[src/rtl/lcd_init_sequencer_if.sv]
// Byte-write handshake toward lcd_write: 9-bit word (bit8 = D/C), enable, one-cycle completion pulse.
interface lcd_init_sequencer_if;
    logic [8:0] data;
    logic       en;
    logic       wr_done;

    modport master (output data, output en, input wr_done);
    modport slave  (input data, input en, output wr_done);
endinterface

[src/rtl/lcd_init_sequencer.sv]
// LCD power-up sequencer: reset pulse, init command list, full-screen window, then client pass-through.
// Optional LCD_WIN_RESET_EN adds frame_start to re-issue the window sub-list from RUN.
module lcd_init_sequencer #(
    parameter int unsigned MS_CYCLES   = 50000,
    parameter int unsigned RST_LOW_MS  = 10,
    parameter int unsigned RST_WAIT_MS = 120,
    parameter int unsigned LCD_W       = 240,
    parameter int unsigned LCD_H       = 320
) (
    input  logic                 sys_clk_50MHz,
    input  logic                 sys_rst_n,
    output logic                 lcd_rst,
    output logic                 init_done,
`ifdef LCD_WIN_RESET_EN
    input  logic                 frame_start,
`endif
    lcd_init_sequencer_if.master lcd,
    lcd_init_sequencer_if.slave  client
);

    localparam int unsigned CYC_W    = (MS_CYCLES > 1) ? $clog2(MS_CYCLES) : 1;
    localparam int unsigned MS_MAX0  = (RST_LOW_MS > RST_WAIT_MS) ? RST_LOW_MS : RST_WAIT_MS;
    localparam int unsigned MS_MAX   = (MS_MAX0 > 120) ? MS_MAX0 : 120;
    localparam int unsigned MS_W     = $clog2(MS_MAX + 1);
    localparam int unsigned IDX_W    = 5;
    localparam int unsigned LAST_IDX = 18;
    localparam int unsigned WIN_IDX  = 8;
    localparam int unsigned W_END    = LCD_W - 1;
    localparam int unsigned H_END    = LCD_H - 1;

    typedef enum logic [2:0] {
        ST_RST_LOW, ST_RST_WAIT, ST_SEND, ST_WAIT_ACK, ST_DELAY, ST_RUN
    } state_t;

    // Init list: bit8 = D/C, bits7:0 = byte
    function automatic logic [8:0] f_entry(input logic [IDX_W-1:0] idx);
        case (idx)
            5'd0:    f_entry = 9'h001;
            5'd1:    f_entry = 9'h011;
            5'd2:    f_entry = 9'h03A;
            5'd3:    f_entry = 9'h155;
            5'd4:    f_entry = 9'h036;
            5'd5:    f_entry = 9'h100;
            5'd6:    f_entry = 9'h021;
            5'd7:    f_entry = 9'h029;
            5'd8:    f_entry = 9'h02A;
            5'd9:    f_entry = 9'h100;
            5'd10:   f_entry = 9'h100;
            5'd11:   f_entry = {1'b1, 8'(W_END >> 8)};
            5'd12:   f_entry = {1'b1, 8'(W_END)};
            5'd13:   f_entry = 9'h02B;
            5'd14:   f_entry = 9'h100;
            5'd15:   f_entry = 9'h100;
            5'd16:   f_entry = {1'b1, 8'(H_END >> 8)};
            5'd17:   f_entry = {1'b1, 8'(H_END)};
            default: f_entry = 9'h02C;
        endcase
    endfunction

    // Post-command delay in ms, zero for entries without one
    function automatic logic [MS_W-1:0] f_delay(input logic [IDX_W-1:0] idx);
        case (idx)
            5'd0, 5'd1: f_delay = MS_W'(120);
            5'd7:       f_delay = MS_W'(20);
            default:    f_delay = '0;
        endcase
    endfunction

    state_t           r_state, w_state;
    logic [CYC_W-1:0] r_cyc, w_cyc;
    logic [MS_W-1:0]  r_ms, w_ms;
    logic [IDX_W-1:0] r_idx, w_idx;
    logic             r_lcd_rst, w_lcd_rst;
    logic [8:0]       r_lcd_data, w_lcd_data;
    logic             r_lcd_en, w_lcd_en;
    logic             r_init_done, w_init_done;
    logic             w_tick;
    logic [CYC_W-1:0] w_cyc_cnt;
    logic [MS_W-1:0]  w_ms_cnt;
    logic [MS_W-1:0]  w_dly;
    logic             w_run;
`ifdef LCD_WIN_RESET_EN
    logic             r_fs_pend, w_fs_pend;
`endif

    assign w_tick    = (r_cyc == CYC_W'(MS_CYCLES - 1));
    assign w_cyc_cnt = w_tick ? '0 : r_cyc + CYC_W'(1);
    assign w_ms_cnt  = w_tick ? r_ms + MS_W'(1) : r_ms;
    assign w_dly     = f_delay(r_idx);

    always_ff @(posedge sys_clk_50MHz or negedge sys_rst_n) begin
        if (!sys_rst_n) begin
            r_state     <= ST_RST_LOW;
            r_cyc       <= '0;
            r_ms        <= '0;
            r_idx       <= '0;
            r_lcd_rst   <= 1'b0;
            r_lcd_data  <= '0;
            r_lcd_en    <= 1'b0;
            r_init_done <= 1'b0;
`ifdef LCD_WIN_RESET_EN
            r_fs_pend   <= 1'b0;
`endif
        end else begin
            r_state     <= w_state;
            r_cyc       <= w_cyc;
            r_ms        <= w_ms;
            r_idx       <= w_idx;
            r_lcd_rst   <= w_lcd_rst;
            r_lcd_data  <= w_lcd_data;
            r_lcd_en    <= w_lcd_en;
            r_init_done <= w_init_done;
`ifdef LCD_WIN_RESET_EN
            r_fs_pend   <= w_fs_pend;
`endif
        end
    end

    always_comb begin
        w_state     = r_state;
        w_cyc       = '0;
        w_ms        = '0;
        w_idx       = r_idx;
        w_lcd_rst   = r_lcd_rst;
        w_lcd_data  = r_lcd_data;
        w_lcd_en    = r_lcd_en;
        w_init_done = r_init_done;
`ifdef LCD_WIN_RESET_EN
        w_fs_pend   = r_fs_pend;
`endif
        case (r_state)
            ST_RST_LOW: begin
                w_cyc = w_cyc_cnt;
                w_ms  = w_ms_cnt;
                if (w_tick && r_ms == MS_W'(RST_LOW_MS - 1)) begin
                    w_state   = ST_RST_WAIT;
                    w_lcd_rst = 1'b1;
                    w_cyc     = '0;
                    w_ms      = '0;
                end
            end
            ST_RST_WAIT: begin
                w_cyc = w_cyc_cnt;
                w_ms  = w_ms_cnt;
                if (w_tick && r_ms == MS_W'(RST_WAIT_MS - 1)) begin
                    w_state = ST_SEND;
                    w_cyc   = '0;
                    w_ms    = '0;
                end
            end
            ST_SEND: begin
                w_lcd_data = f_entry(r_idx);
                w_lcd_en   = 1'b1;
                w_state    = ST_WAIT_ACK;
            end
            ST_WAIT_ACK: begin
                if (lcd.wr_done) begin
                    w_lcd_en = 1'b0;
                    if (w_dly != '0) begin
                        w_state = ST_DELAY;
                    end else if (r_idx == IDX_W'(LAST_IDX)) begin
                        w_state     = ST_RUN;
                        w_init_done = 1'b1;
                    end else begin
                        w_idx   = r_idx + IDX_W'(1);
                        w_state = ST_SEND;
                    end
                end
            end
            ST_DELAY: begin
                w_cyc = w_cyc_cnt;
                w_ms  = w_ms_cnt;
                if (w_tick && r_ms == w_dly - MS_W'(1)) begin
                    w_idx   = r_idx + IDX_W'(1);
                    w_state = ST_SEND;
                    w_cyc   = '0;
                    w_ms    = '0;
                end
            end
            ST_RUN: begin
`ifdef LCD_WIN_RESET_EN
                // A request seen while the client is mid-write waits until client_en drops
                if ((frame_start || r_fs_pend) && !client.en) begin
                    w_idx     = IDX_W'(WIN_IDX);
                    w_state   = ST_SEND;
                    w_fs_pend = 1'b0;
                end else if (frame_start) begin
                    w_fs_pend = 1'b1;
                end
`endif
            end
            default: w_state = ST_RST_LOW;
        endcase
    end

    // Client owns the lcd_write port only while in RUN
    assign w_run          = (r_state == ST_RUN);
    assign lcd.data       = w_run ? client.data : r_lcd_data;
    assign lcd.en         = w_run ? client.en : r_lcd_en;
    assign client.wr_done = w_run & lcd.wr_done;
    assign lcd_rst        = r_lcd_rst;
    assign init_done      = r_init_done;

endmodule

[src/flat_wrapper.sv]
// flat-port wrapper written by rule: the top's interface ports become plain ports
module lcd_init_sequencer_flat 
#(
    parameter int unsigned MS_CYCLES   = 50000,
    parameter int unsigned RST_LOW_MS  = 10,
    parameter int unsigned RST_WAIT_MS = 120,
    parameter int unsigned LCD_W       = 240,
    parameter int unsigned LCD_H       = 320
)
  (sys_clk_50MHz, sys_rst_n, lcd_rst, init_done, lcd_data, lcd_en, lcd_wr_done, client_data, client_en, client_wr_done);
  lcd_init_sequencer_if lcd_i ();
  lcd_init_sequencer_if client_i ();
  input  logic sys_clk_50MHz;
  input  logic sys_rst_n;
  output logic lcd_rst;
  output logic init_done;
  output wire logic [$bits(lcd_i.data)-1:0] lcd_data;
  output wire logic [$bits(lcd_i.en)-1:0] lcd_en;
  input wire logic [$bits(lcd_i.wr_done)-1:0] lcd_wr_done;
  input wire logic [$bits(client_i.data)-1:0] client_data;
  input wire logic [$bits(client_i.en)-1:0] client_en;
  output wire logic [$bits(client_i.wr_done)-1:0] client_wr_done;
  assign lcd_data = lcd_i.data;
  assign lcd_en = lcd_i.en;
  assign lcd_i.wr_done = lcd_wr_done;
  assign client_i.data = client_data;
  assign client_i.en = client_en;
  assign client_wr_done = client_i.wr_done;
  lcd_init_sequencer #(.MS_CYCLES(MS_CYCLES), .RST_LOW_MS(RST_LOW_MS), .RST_WAIT_MS(RST_WAIT_MS), .LCD_W(LCD_W), .LCD_H(LCD_H)) u_core (.sys_clk_50MHz(sys_clk_50MHz), .sys_rst_n(sys_rst_n), .lcd_rst(lcd_rst), .init_done(init_done), .lcd(lcd_i), .client(client_i));
endmodule
[config.mk]
export PLATFORM = asap7
export DESIGN_NAME = lcd_init_sequencer_flat
export DESIGN_NICKNAME = d
export VERILOG_FILES = /design/src/rtl/lcd_init_sequencer_if.sv /design/src/rtl/lcd_init_sequencer.sv /design/src/flat_wrapper.sv
export SDC_FILE = /design/constraint.sdc
export NUM_CORES = 1
export LEC_CHECK = 0
export BUFFER_PORTS_ARGS = -buffer_cell BUFx4_ASAP7_75t_R
export CAP_MARGIN = 20
export CELL_PAD_IN_SITES_DETAIL_PLACEMENT = 1
export CELL_PAD_IN_SITES_GLOBAL_PLACEMENT = 1
export CORE_AREA = 1.5 1.5 11.2 11.4
export CORNER = BC
export CTS_BUF_LIST = BUFx16f_ASAP7_75t_R
export DETAILED_ROUTE_END_ITERATION = 8
export DIE_AREA = 0 0 12.7 12.9
export PLACE_DENSITY_LB_ADDON = 0.25
export SLEW_MARGIN = 20
export SYNTH_ARGS = -nofsm -noshare
export SYNTH_HDL_FRONTEND = slang
export SYNTH_SLANG_ARGS = --single-unit
[constraint.sdc]
# times in ps, capacitances in fF
create_clock -name sys_clk_50MHz -period 270 [get_ports sys_clk_50MHz]
set_input_delay 54 -clock sys_clk_50MHz [delete_from_list [all_inputs] [get_ports sys_clk_50MHz]]
set_output_delay 54 -clock sys_clk_50MHz [all_outputs]
set_load 1 [all_outputs]
# Word level (Yosys, flattened, before mapping)
# Memories as Yosys holds them, arrays and structs flattened. A register that Yosys moved wholly into a read port is not among the register bits.
# Index checks and enable logic that the tools add are counted.
[word_totals] elab_cells=75 regBits=34 memories=1 mem_bits_ro=288 in_bits=13 output_inout_bits=13
[op_classes] n_bitwise=3 n_addsub=4 n_eq_ne=18 n_reduce_logical=15 mux=27
[memory_table] name="(name not given)" depth=32 width=9 rd=1 rd_clocked_by_memory_dff=1 wr=0 line="lcd_init_sequencer.sv:37" rtl="case (idx)"
[op_table] operator="two-way mux 16 bit" count=4
[op_table] operator="case mux 16 bit (3 select lines)" count=1
[op_table] operator="two-way mux 7 bit" count=4
[op_table] operator="case mux 7 bit (3 select lines)" count=1
[op_table] operator="two-way mux 5 bit" count=4
[op_table] operator="two-way mux 3 bit" count=6
[op_table] operator="case mux 3 bit (6 select lines)" count=1
[op_table] operator="adder 16 x 1 -> 16 bit (second input constant)" count=1
[op_table] operator="equality test 16 bit (second input constant)" count=1
[op_table] operator="case mux 7 bit (2 select lines)" count=1
[op_table] operator="case mux 5 bit (2 select lines)" count=1
[op_table] operator="AND reduction 5 bit" count=2
[op_table] operator="two-way mux 9 bit" count=1
[op_table] operator="adder 7 x 1 -> 7 bit (second input constant)" count=1
[op_table] operator="equality test 7 x 4 -> 1 bit (second input constant)" count=1
[op_table] operator="equality test 7 bit" count=1
[op_table] operator="equality test 7 bit (second input constant)" count=1
[op_table] operator="nonzero test 7 bit" count=1
[op_table] operator="subtractor 7 x 1 -> 7 bit (second input constant)" count=1
[op_table] operator="equality test 3 x 2 -> 1 bit (second input constant)" count=2
[op_table] operator="equality test 3 bit (second input constant)" count=2
[op_table] operator="!= test 2 x 1 -> 1 bit (second input constant)" count=3
[op_table] operator="!= test 2 bit (second input constant)" count=3
[op_table] operator="adder 5 x 1 -> 5 bit (second input constant)" count=1
[op_table] operator="16 further kinds" count=22

# Longest topological paths before layout
# Gate-level depths: netlist (run 1).
[depth] ltp_word=8 ltp_mapped=7 ltp_nobuf=6

# Least setup slack after synthesis (run 1)
# OpenSTA, ideal clock, no wires.
[synth_timing] kind="register -> register" start="register u_core.r_cyc[0]" end="register u_core.r_cyc[15]" synth_period_minus_slack_ps=265.8 path_buffers=0 setup_time_ps=14.6 path_slack_ps=4.2 path_stages_with_launch=7 t_required_ps=255.4 arrival_time_ps=251.2 cell_sequence="DFFASRHQNx1 -> OR5x1 -> OR5x1 -> OR4x2 -> OR4x2 -> XOR2x2 -> AND2x2"
[synth_between] elab_chain_cells=4 elab_cells_between_ends=10 classes_between="add/sub (1); eq/ne (1); mux (5); reduce/logical (3)"
[synth_rtl] item="from (decl)" line="lcd_init_sequencer.sv:70" rtl="logic [CYC_W-1:0] r_cyc, w_cyc;"
[synth_rtl] item="from (signal assigned)" line="lcd_init_sequencer.sv:106" rtl="r_cyc <= w_cyc;"
[synth_rtl] item="adder 16 x 1 -> 16 bit or equality test 16 bit (tied branches)" line="lcd_init_sequencer.sv:87, lcd_init_sequencer.sv:86"
[synth_rtl] item="two-way mux 16 bit (tied with other cells)" line="lcd_init_sequencer.sv:87" rtl="assign w_cyc_cnt = w_tick ? '0 : r_cyc + CYC_W'(1);"
[synth_rtl] item="two-way mux 16 bit (on tied branches)" line="lcd_init_sequencer.sv:173, lcd_init_sequencer.sv:135, lcd_init_sequencer.sv:145"
[synth_rtl] item="case mux 16 bit (3 select lines) *" line="lcd_init_sequencer.sv:131" rtl="case (r_state)"
[synth_rtl] item="via u_core.w_cyc[15]" line="lcd_init_sequencer.sv:70"
# The timed path passes the listed nets; every way through them passes the cells marked *.
# A chain may end at the register's enable or synchronous reset.

# Final worst setup path (run 1)
[layout_timing] start="register u_core.r_cyc[2]" end="register u_core.r_idx[3]"
[layout_between] elab_chain_cells=4
[layout_rtl] item="equality test 16 bit" line="lcd_init_sequencer.sv:86" rtl="assign w_tick = (r_cyc == CYC_W'(MS_CYCLES - 1));"
[layout_rtl] item="logical AND 1 bit" line="lcd_init_sequencer.sv:173" rtl="if (w_tick && r_ms == w_dly - MS_W'(1)) begin"
[layout_rtl] item="!= test 2 x 1 -> 1 bit (no source line)"
[layout_rtl] item="AND reduction 5 bit (no source line)"
[layout_rtl] item="to (signal assigned)" line="lcd_init_sequencer.sv:108" rtl="r_idx <= w_idx;"
[layout_rtl] item="to (decl)" line="lcd_init_sequencer.sv:72" rtl="logic [IDX_W-1:0] r_idx, w_idx;"
# Every way passes these cells.

==> results of run 1 <==
[layer usage]
layer	up-vias	global-route usage, %	routed length, um
M3	86	12.7	409
M4	16	1.32	42
M6	0	0	0
M2	1589	12.8	320
M1	1110	-	-
M5	0	1.18	12
M7	-	0	0
[sequential cells by signal, summed over array words and instances (netlist names)]
register	count
u_core.r_cyc	16
u_core.r_ms	7
u_core.init_done	1
u_core.r_idx	5
u_core.r_lcd_data	9
u_core.r_lcd_en	1
u_core.r_state	3
u_core.lcd_rst	1
[where the power goes]
group,switching (mW),total (mW),internal (mW)
Combinational,0.322,0.670,0.348
Sequential,0.0733,0.345,0.271
Clock,0.101,0.274,0.173
Total,0.496,1.29,0.792
[cell type report]
class | count | area share (%)
clock buffers | 5 | 3.34
clock inverters | 3 | 0.426
inverters | 24 | 2.19
multi-input cells | 208 | 44.1
flip-flops and latches | 43 | 34.0
well taps | 72 | 4.38
tie cells | 43 | 3.92
repair buffers | 38 | 7.69
[critical path, stage by stage, from the launching register on]
cell	delay, ps
DFFASRHQNx1	50
OR4x2	40
OR2x2	20
OR5x1	45
OA31x2	29
OR4x1	29
XOR2x2	25
[cells in the mapped netlist, drive strengths merged]
master      n  area, um^2
AND2       15        1.31
AND3       28        2.45
AND4        6       0.612
AND5        2       0.233
AO21       21        1.84
AO22        1       0.131
AO32        2       0.233
AOI21       8       0.933
AOI211      1       0.175
AOI22       1       0.146
BUF        17        1.24
DFFASRHQN  43        16.3
INV        24        1.05
MAJ         1       0.131
NAND2      23        2.01
NOR2       15        1.31
OA21       12        1.22
OA211       4       0.467
OA31        1       0.219
OAI21      10        1.17
OAI22       1       0.146
OR2         7       0.700
OR3        20        1.88
OR4        13        1.37
OR5         3       0.350
TIEHI       1      0.0437
XNOR2       7        1.12
XOR2        6       0.962
[metrics by stage]
step / instances / setup slack (ps)
after detailed placement: 428 / 22.0
final: 436 / 15.2
after floorplan: 335 / 4.20
after global routing: 436 / 8.50
after CTS: 436 / 7.04
after global placement: 428 / 24.3
[cells by family (layout without fill, tap and decap cells)]
family | Yosys count | in the layout | synth area share, %
AND/OR/NAND/NOR | 132 | 132 | 30.8
AO/OA/AOI/OAI | 62 | 62 | 16.8
flip-flops | 43 | 43 | 41.0
buffers and inverters | 41 | 70 | 5.76
XOR/XNOR | 13 | 13 | 5.24
adder cells (fa/ha/maj) | 1 | 1 | 0.330
other | 1 | 43 | 0.110
[layout by cell type (no fill, tap or decap), drive strengths merged, types with 2 or more instances in the layout]
cell type / Yosys / routed
DFFASRHQN: 43 / 43
TIEHI: 1 / 43
BUF: 17 / 43
AND3: 28 / 28
INV: 24 / 27
NAND2: 23 / 23
AO21: 21 / 21
OR3: 20 / 20
NOR2: 15 / 15
AND2: 15 / 15
OR4: 13 / 13
OA21: 12 / 12
OAI21: 10 / 10
AOI21: 8 / 8
XNOR2: 7 / 7
OR2: 7 / 7
AND4: 6 / 6
XOR2: 6 / 6
OA211: 4 / 4
OR5: 3 / 3
AND5: 2 / 2
AO32: 2 / 2
[path summary, 6_finish.rpt]
path | cells after the start | from | to
setup reg to reg | 6 | u_core.r_cyc[2] | u_core.r_idx[3]
hold reg to reg | 1 | u_core.lcd_rst | u_core.lcd_rst
max in group asynchronous | 1 | sys_rst_n | u_core.r_lcd_data[7]
hold / removal | 1 | sys_rst_n | u_core.r_state[0]
setup / recovery | 6 | u_core.r_cyc[2] | u_core.r_idx[3]
min in group sys_clk_50MHz | 1 | u_core.lcd_rst | u_core.lcd_rst
[timing repair]
action / in CTS / in global routing
setup buffers: 0 / 0
gates resized for setup: 0 / 1
endpoints found under the setup margin: 0 / 2
==> impl_metrics.csv, run 1 <==
group,metric,value,unit
synth,synth_area,39.8,um^2
drt,wl,785,um
synth,postSynthAreaPerCell,0.136,um^2
grt,grt_remaining_overflow,0,
grt,grt_max_degree,44,
placement,hpwl,592,um
drt,drc,0,
clock_network,clockBufferDepth,2,
cells_and_area,final_util,51.1,%
timing,finalSetupViolCount,0,
timing,rsz0062_at_grt,"false",
placement,dpl_cell_area,46.1,um^2
clock_network,htreeDepth,2,
grt,grt_pass1_wl,1270,um
worst_setup_path,end_kind,"register",
floorplanning,die_h,12.9,um
grt,grt_use_total,5.81,%
timing,fin_crit,255,ps
timing,hold_viol_final,0,
status,outcome,"finished clean",
cells_and_area,multiInputGateArea,21.1,um^2
timing,max_freq,3920,MHz
cells_and_area,syn_to_final_growth,20.6,%
synth,netlist_instances,293,
cells_and_area,antenna_cells,0,
clock_network,cts_tree,"done",
clock_network,root_buffer,"BUFx16f",
worst_setup_path,worstSetupPathType,"register to register",
cells_and_area,final_nets,376,
drt,via_count,2801,
timing,relSlewSlack,73.3,%
worst_setup_path,cp_max_fo,6,
floorplanning,start_util,42.3,%
drt,drt_first_pass_iters,2,
drt,viasPerCell,6.42,
worst_hold_path,hold_class,"primary input to asynchronous set/reset pin",
timing,fin_setup_tns,0,ps
drt,drt_iter0_markers,31,
synth,yosysSeqAreaShare,41.0,%
worst_setup_path,arrival,272,ps
power,ir_drop,6.74,mV
grt,grt_pass1_vias,2700,
power,power.total,1.29,mW
clock_network,clk_latency,33,ps
floorplanning,core_area,94.0,um^2
floorplanning,die_w,12.7,um
cells_and_area,ff_latch_area,16.3,um^2
floorplanning,num_rows,36,
worst_setup_path,rrSetupSlack,15,ps
timing,final.period_utilization,94.4,%
drt,drtAntennaViolNets,0,
floorplanning,io_pins,26,
power,power_density,26900,mW/mm^2
drt,wire_per_inst,1.80,um
timing,worst_slew_pin_slew,85.4,ps
placement,gp_congestion,0.535,
synth,yosys_warnings,1,
timing,hold_slack,32.3,ps
placement,port_buffers,25,
timing,final_max_slew_viol_count,0,
synth,ys_ff_latch,43,
clock_network,cts_sinks,43,
cells_and_area,layout-drive-gt1-share,29.1,%
flow_run,max-cap-violations,0,
cells_and_area,fillers,644,
worst_setup_path,required,288,ps
power,power.leakage,25.7,nW
cells_and_area,finalInstanceArea,48.0,um^2
clock_network,cts_hold_buf,0,
clock_network,cts.clk_slew.worst_paths,10,ps
worst_setup_path,cp-start-kind,"register",
timing,fin_skew,2.91,ps
synth,synth_cell_types,31,
floorplanning,die_area,164,um^2
clock_network,numCtsBuffers,5,
Note: power is estimated with default switching activity, not from simulation.
==> run 2: changes to the inputs <==
--- a/config.mk
+++ b/config.mk
@@ -9,12 +9,13 @@
 export CAP_MARGIN = 20
 export CELL_PAD_IN_SITES_DETAIL_PLACEMENT = 1
 export CELL_PAD_IN_SITES_GLOBAL_PLACEMENT = 1
-export CORE_AREA = 1.5 1.5 11.2 11.4
+export CORE_AREA = 1.5 1.5 10.7 11.8
 export CORNER = BC
-export CTS_BUF_LIST = BUFx16f_ASAP7_75t_R
+export CTS_BUF_LIST = BUFx8_ASAP7_75t_R BUFx16f_ASAP7_75t_R
 export DETAILED_ROUTE_END_ITERATION = 8
-export DIE_AREA = 0 0 12.7 12.9
+export DIE_AREA = 0 0 12.2 13.3
 export PLACE_DENSITY_LB_ADDON = 0.25
+export REMOVE_ABC_BUFFERS = 1
 export SLEW_MARGIN = 20
 export SYNTH_ARGS = -nofsm -noshare
 export SYNTH_HDL_FRONTEND = slang
==> run 2 against run 1 <==
  * Cell count is 0.69% higher
  * Clock skew is 0.31 ps higher
  * Critical path depth up 1
  * Global-route usage is 0.10 points higher
  * Register-to-register slack barely moved
  * Wire length shrank 0.89%
  * Die area shrank 0.96%
  * Sequential cell count unchanged
  * Non-clock buffer count rose by 1
  * Largest cell class unchanged
==> impl_metrics.csv, run 2 (synthesis gave the netlist of run 1 again) <==
group,metric,value,unit
status,outcome,"finished clean",
timing,worst_slew_pin_slew,89.2,ps
grt,grt_max_degree,44,
worst_setup_path,critPathBufInv,1,
timing,finalSetupViolCount,0,
flow_run,max-cap-violations,0,
clock_network,root_buffer,"BUFx8",
cells_and_area,regMostFlops,"u_core.r_cyc",
floorplanning,num_rows,37,
cells_and_area,largest_reg_flops,16,
floorplanning,die_h,13.3,um
timing,max_freq,3920,MHz
timing,rsz0062_at_grt,"false",
worst_setup_path,cp_num_cells,7,
clock_network,clk_latency,38,ps
cells_and_area,syn_to_final_growth,19.3,%
cells_and_area,antenna_cells,0,
worst_setup_path,crit_chain,"BUFx3, OR4x2, OR2x2, OR4x1, OA211x2, OR3x1, OAI22x1",
clock_network,cts_sinks,43,
worst_setup_path,slowest_delay,44,ps
floorplanning,start_util,43.4,%
worst_setup_path,worst-r2r-cell-count,7,
worst_setup_path,required,293,ps
worst_setup_path,arrival,278,ps
worst_setup_path,worstSetupPathType,"register to register",
timing,final.period_utilization,94.6,%
placement,dpl_cell_area,46.3,um^2
grt,grt_remaining_overflow,0,
clock_network,numCtsBuffers,5,
timing,fin_skew,3.22,ps
cells_and_area,layout-drive-gt1-share,29.3,%
power,power_density,25200,mW/mm^2
drt,drc,0,
worst_hold_path,hold_class,"primary input to asynchronous set/reset pin",
drt,drt_first_pass_iters,3,
worst_setup_path,cpMaxStageDelayCell,"DFFASRHQNx1",
drt,wire_per_inst,1.77,um
placement,gp_congestion,0.520,
floorplanning,die_area,162,um^2
floorplanning,core_area,91.7,um^2
timing,relSlewSlack,72.1,%
timing,hold_viol_final,0,
cells_and_area,reg.largest.list,"u_core.r_cyc x16, u_core.r_lcd_data x9, u_core.r_ms x7",
floorplanning,io_pins,26,
worst_setup_path,cp_max_fo,7,
placement,placed_cells,431,
cells_and_area,final_cells,439,
grt,grt_pass1_wl,1280,um
worst_setup_path,crit_family,"simple AND/OR/NAND/NOR gates",
timing,fin_crit,255,ps
cells_and_area,finalInstanceArea,47.4,um^2
drt,wl,778,um
worst_setup_path,startpoint,"u_core.r_cyc[1]",
cells_and_area,layout_common_cells,"43 x DFFASRHQNx1, 43 x TIEHIx1, 27 x AND3x1",
grt,grt_pass1_vias,2618,
timing,final_max_slew_viol_count,0,
clock_network,cts_tree,"done",
drt,drtAntennaViolNets,0,
worst_setup_path,cp-start-kind,"register",
power,ir_drop,5.29,mV
drt,drt_iter0_markers,53,
clock_network,htreeDepth,2,
clock_network,cts.clk_slew.worst_paths,16,ps
power,power.leakage,25.0,nW
timing,fin_setup_tns,0,ps
cells_and_area,final_nets,377,
placement,hpwl,599,um
floorplanning,die_w,12.2,um
placement,port_buffers,25,
drt,viasPerCell,6.46,
grt,grt_use_total,5.91,%
worst_setup_path,end_kind,"register",
worst_setup_path,reg2reg_from,"u_core.r_cyc[1]",
clock_network,cts_hold_buf,0,
drt,via_count,2836,
clock_network,clockBufferDepth,2,
[run 2: metal layers]
| layer | vias up | wire, um | GRT usage [%] | part of all wire [%] |
|---|---|---|---|---|
| M1 | 1112 | - | - | - |
| M2 | 1613 | 302 | 12.7 | 39 |
| M3 | 99 | 411 | 12.8 | 53 |
| M4 | 12 | 52 | 1.56 | 6.7 |
| M5 | 0 | 12 | 1.44 | 1.5 |
| M6 | 0 | 0 | 0 | 0 |
| M7 | - | 0 | 0 | 0 |
[run 2: worst paths after layout]
| kind | slack [ps] | end |
|---|---|---|
| worst max register to register | 15 | u_core.r_state[1] |
| worst max-delay path | 15 | u_core.r_state[1] |
| worst min-delay path | 25 | u_core.r_cyc[13] |
| worst min register to register | 38 | u_core.lcd_rst |
| max in group asynchronous | 219 | u_core.r_state[1] |
| min in group sys_clk_50MHz | 33 | u_core.r_state[1] |
[run 2: final cells by class]
class                           count  area, um^2
Timing Repair Buffer               39        3.78
Tie cell                           43        1.88
Inverter                           24        1.05
Tap cell                           74        2.16
Clock buffer                        5       0.875
Sequential cell                    43        16.3
Multi-Input combinational cell    208        21.1
Fill cell                         625        44.3
Clock inverter                      3       0.233
[run 2: what timing repair did]
action,in CTS,in global routing
setup endpoints to repair,0,8
setup buffers,0,0
gates resized for setup,0,1
[run 2: stage by stage]
stage | power (mW) | hold WS, ps | setup slack (ps) | utilization [%]
2_1_floorplan | 0.860 | 35.9 | 4.19 | -
3_3_place_gp | 1.01 | 39.3 | 20.9 | 50.5
3_5_place_dp | 1.02 | 39.3 | 18.9 | 50.5
4_1_cts | 1.20 | 30.0 | 1.32 | 51.7
5_1_grt | 1.24 | 27.5 | 9.29 | 51.7
6_report | 1.19 | 24.7 | 14.6 | 51.7
[run 2: report_power, final]
group | internal [mW] | leakage [nW] | total, mW | switching (mW)
registers | 0.270 | 4.62 | 0.342 | 0.0721
clock network | 0.0898 | 0.924 | 0.180 | 0.0897
logic | 0.351 | 19.4 | 0.672 | 0.321
[run 2: worst register-to-register path, stage delays in order (launching register included)]
cell and delay (ps):
DFFASRHQNx1 44, BUFx3 20, OR4x2 37, OR2x2 20
OR4x1 34, OA211x2 31, OR3x1 36, OAI22x1 18
==> run 3: changes to the inputs <==
--- a/config.mk
+++ b/config.mk
@@ -5,15 +5,15 @@
 export SDC_FILE = /design/constraint.sdc
 export NUM_CORES = 1
 export LEC_CHECK = 0
-export BUFFER_PORTS_ARGS = -buffer_cell BUFx4_ASAP7_75t_R
 export CAP_MARGIN = 20
 export CELL_PAD_IN_SITES_DETAIL_PLACEMENT = 1
 export CELL_PAD_IN_SITES_GLOBAL_PLACEMENT = 1
-export CORE_AREA = 1.5 1.5 10.7 11.8
+export CORE_AREA = 1.5 1.5 10.5 11.6
 export CORNER = BC
 export CTS_BUF_LIST = BUFx8_ASAP7_75t_R BUFx16f_ASAP7_75t_R
 export DETAILED_ROUTE_END_ITERATION = 8
-export DIE_AREA = 0 0 12.2 13.3
+export DIE_AREA = 0 0 12 13.1
+export DONT_BUFFER_PORTS = 1
 export PLACE_DENSITY_LB_ADDON = 0.25
 export REMOVE_ABC_BUFFERS = 1
 export SLEW_MARGIN = 20
==> run 3 against run 2 <==
  * Die area is 3.1% lower
  * Hold slack lost 14 ps
  * Power decreased by 6.1%
  * Cell count down 5.7%
  * Maximum frequency shrank 1.4%
  * Critical path type is now register to output port
  * Critical endpoint is now lcd_data[3]
  * Largest power group unchanged
==> impl_metrics.csv, run 3 (synthesis gave the netlist of run 1 again) <==
group,metric,value,unit
cells_and_area,layout_common_cells,"43 x DFFASRHQNx1, 43 x TIEHIx1, 28 x AND3x1",
worst_setup_path,worst-r2r-cell-count,6,
clock_network,cts_post_setup_buffers_inserted,0,
clock_network,cts_sinks,43,
floorplanning,die_w,12,um
grt,use_m4,1.78,%
power,cellInternalPower,656,uW
timing,finalSetupViolCount,0,
power,power.total,1.12,mW
worst_setup_path,required,216,ps
cells_and_area,antenna_cells,0,
cells_and_area,layout-drive-gt1-share,24.0,%
worst_setup_path,arrival,205,ps
cells_and_area,final_nets,354,
drt,drt_iter0_markers,55,
worst_setup_path,cp-start-kind,"register",
worst_setup_path,worstSetupPathType,"register to output port",
grt,grt_max_degree,21,
power,swShare,41.5,%
floorplanning,die_h,13.1,um
power,ir_drop,5.26,mV
floorplanning,io_pins,26,
flow_run,max-cap-violations,0,
drt,drtAntennaViolNets,0,
floorplanning,die_area,157,um^2
floorplanning,core_area,87.1,um^2
grt,globalRoutem2Util,13.9,%
power,pwr-share-clk,15.3,%
cells_and_area,ff_latch_area,16.3,um^2
placement,gp_congestion,0.510,
clock_network,root_buffer,"BUFx8",
cells_and_area,finalInstanceArea,44.9,um^2
worst_setup_path,cp_max_fo,14,
clock_network,clk_latency,38,ps
clock_network,numCtsBuffers,5,
placement,hpwl,545,um
placement,dpl_cell_area,43.5,um^2
drt,viasPerCell,6.53,
timing,fin_setup_tns,0,ps
grt,grt_use_m3,11.5,%
grt,grt_pass1_vias,2583,
grt,grt_pass1_wl,1230,um
drt,drt_first_pass_iters,3,
worst_setup_path,crit_chain,"BUFx3, AND3x1, AND2x2, AO21x1",
clock_network,cts.clk_slew.worst_paths,12,ps
grt,grt_use_total,5.82,%
timing,rsz0062_at_grt,"false",
timing,worst_slew_pin_slew,83.8,ps
timing,final_max_slew_viol_count,0,
cells_and_area,syn_to_final_growth,12.8,%
worst_setup_path,cpMaxStageDelayCell,"DFFASRHQNx1",
timing,hold_viol_final,0,
worst_setup_path,end_kind,"output port",
floorplanning,start_util,45.6,%
clock_network,cts_tree,"done",
power,p_seq_share,29.7,%
clock_network,htreeDepth,2,
cells_and_area,multiInputGateArea,21.1,um^2
power,netSwitchingPower,466,uW
power,power.leakage,22.8,nW
cells_and_area,final_util,51.5,%
drt,via_count,2704,
power,power_density,25000,mW/mm^2
timing,fin_skew,3.05,ps
timing,final.period_utilization,96.0,%
cells_and_area,fillers,604,
timing,relSlewSlack,73.8,%
placement,port_buffers,0,
grt,grt_remaining_overflow,0,
worst_setup_path,slowest_delay,53,ps
timing,fin_crit,259,ps
status,outcome,"finished clean",
worst_setup_path,cp_num_cells,4,
drt,drc,0,
timing,max_freq,3860,MHz
grt,grt-busiest-layer,"M2",
power,combPwrFrac,55.0,%
clock_network,clockBufferDepth,2,
worst_setup_path,crit_family,"simple AND/OR/NAND/NOR gates",
drt,wl,739,um
cells_and_area,largest_reg_flops,16,
worst_hold_path,hold_class,"primary input to asynchronous set/reset pin",
floorplanning,num_rows,36,
cells_and_area,reg.largest.list,"u_core.r_cyc x16, u_core.r_lcd_data x9, u_core.r_ms x7",
drt,wire_per_inst,1.79,um
worst_setup_path,critPathBufInv,1,
cells_and_area,regMostFlops,"u_core.r_cyc",
==> run 3: final timing paths <==
| path | slack (ps) | from | to |
|---|---|---|---|
| worst max-delay path | 11 | u_core.r_state[1] | lcd_data[3] |
| worst min-delay path | 11 | sys_rst_n | u_core.r_lcd_data[8] |
| worst max register to register | 15 | u_core.r_cyc[1] | u_core.r_cyc[15] |
| worst min register to register | 39 | u_core.lcd_rst | u_core.lcd_rst |
| max in group asynchronous | 230 | sys_rst_n | u_core.r_cyc[8] |
| min in group sys_clk_50MHz | 12 | lcd_wr_done | u_core.r_state[1] |
==> run 3: metal layers <==
metal  part of all wire, %  wire length (um)  vias to the layer above
M7                       0                 0                        -
M6                       0                 0                        0
M5                     1.4                10                        0
M4                     6.1                45                       12
M3                      47               350                       84
M2                      45               332                     1542
M1                       -                 -                     1066
==> run 3: area by class of cell <==
cell class                 count  share of cell area [%]
clock buffer                   5                    1.95
sequential                    43                    36.3
tie                           43                    4.19
tap                           72                    4.68
timing repair buffer          16                    2.99
multi-input combinational    208                    47.1
inverter                      24                    2.34
clock inverter                 3                   0.422
==> run 3: per-stage QoR <==
stage	hold slack (ps)	setup slack, ps	std cells
2_1_floorplan	35.9	4.19	318
4_1_cts	10.3	11.6	414
6_report	10.7	10.9	414
5_1_grt	9.86	5.90	414
3_5_place_dp	38.0	17.5	402
3_3_place_gp	38.8	19.1	402
==> run 3: what timing repair did <==
item                                   4_1_cts  5_1_grt
endpoints found under the hold margin       20        0
gates resized for setup                      0        0
hold buffers                                 4        0
==> run 3: power groups by stage <==
| stage | clock (mW) | combinational (mW) | sequential, mW |
|---|---|---|---|
| finish | 0.171 | 0.617 | 0.333 |
| detailed placement | 0 | 0.612 | 0.338 |
| global route | 0.179 | 0.647 | 0.338 |
| floorplan | 0 | 0.471 | 0.389 |
| global placement | 0 | 0.606 | 0.336 |
| CTS | 0.173 | 0.620 | 0.334 |
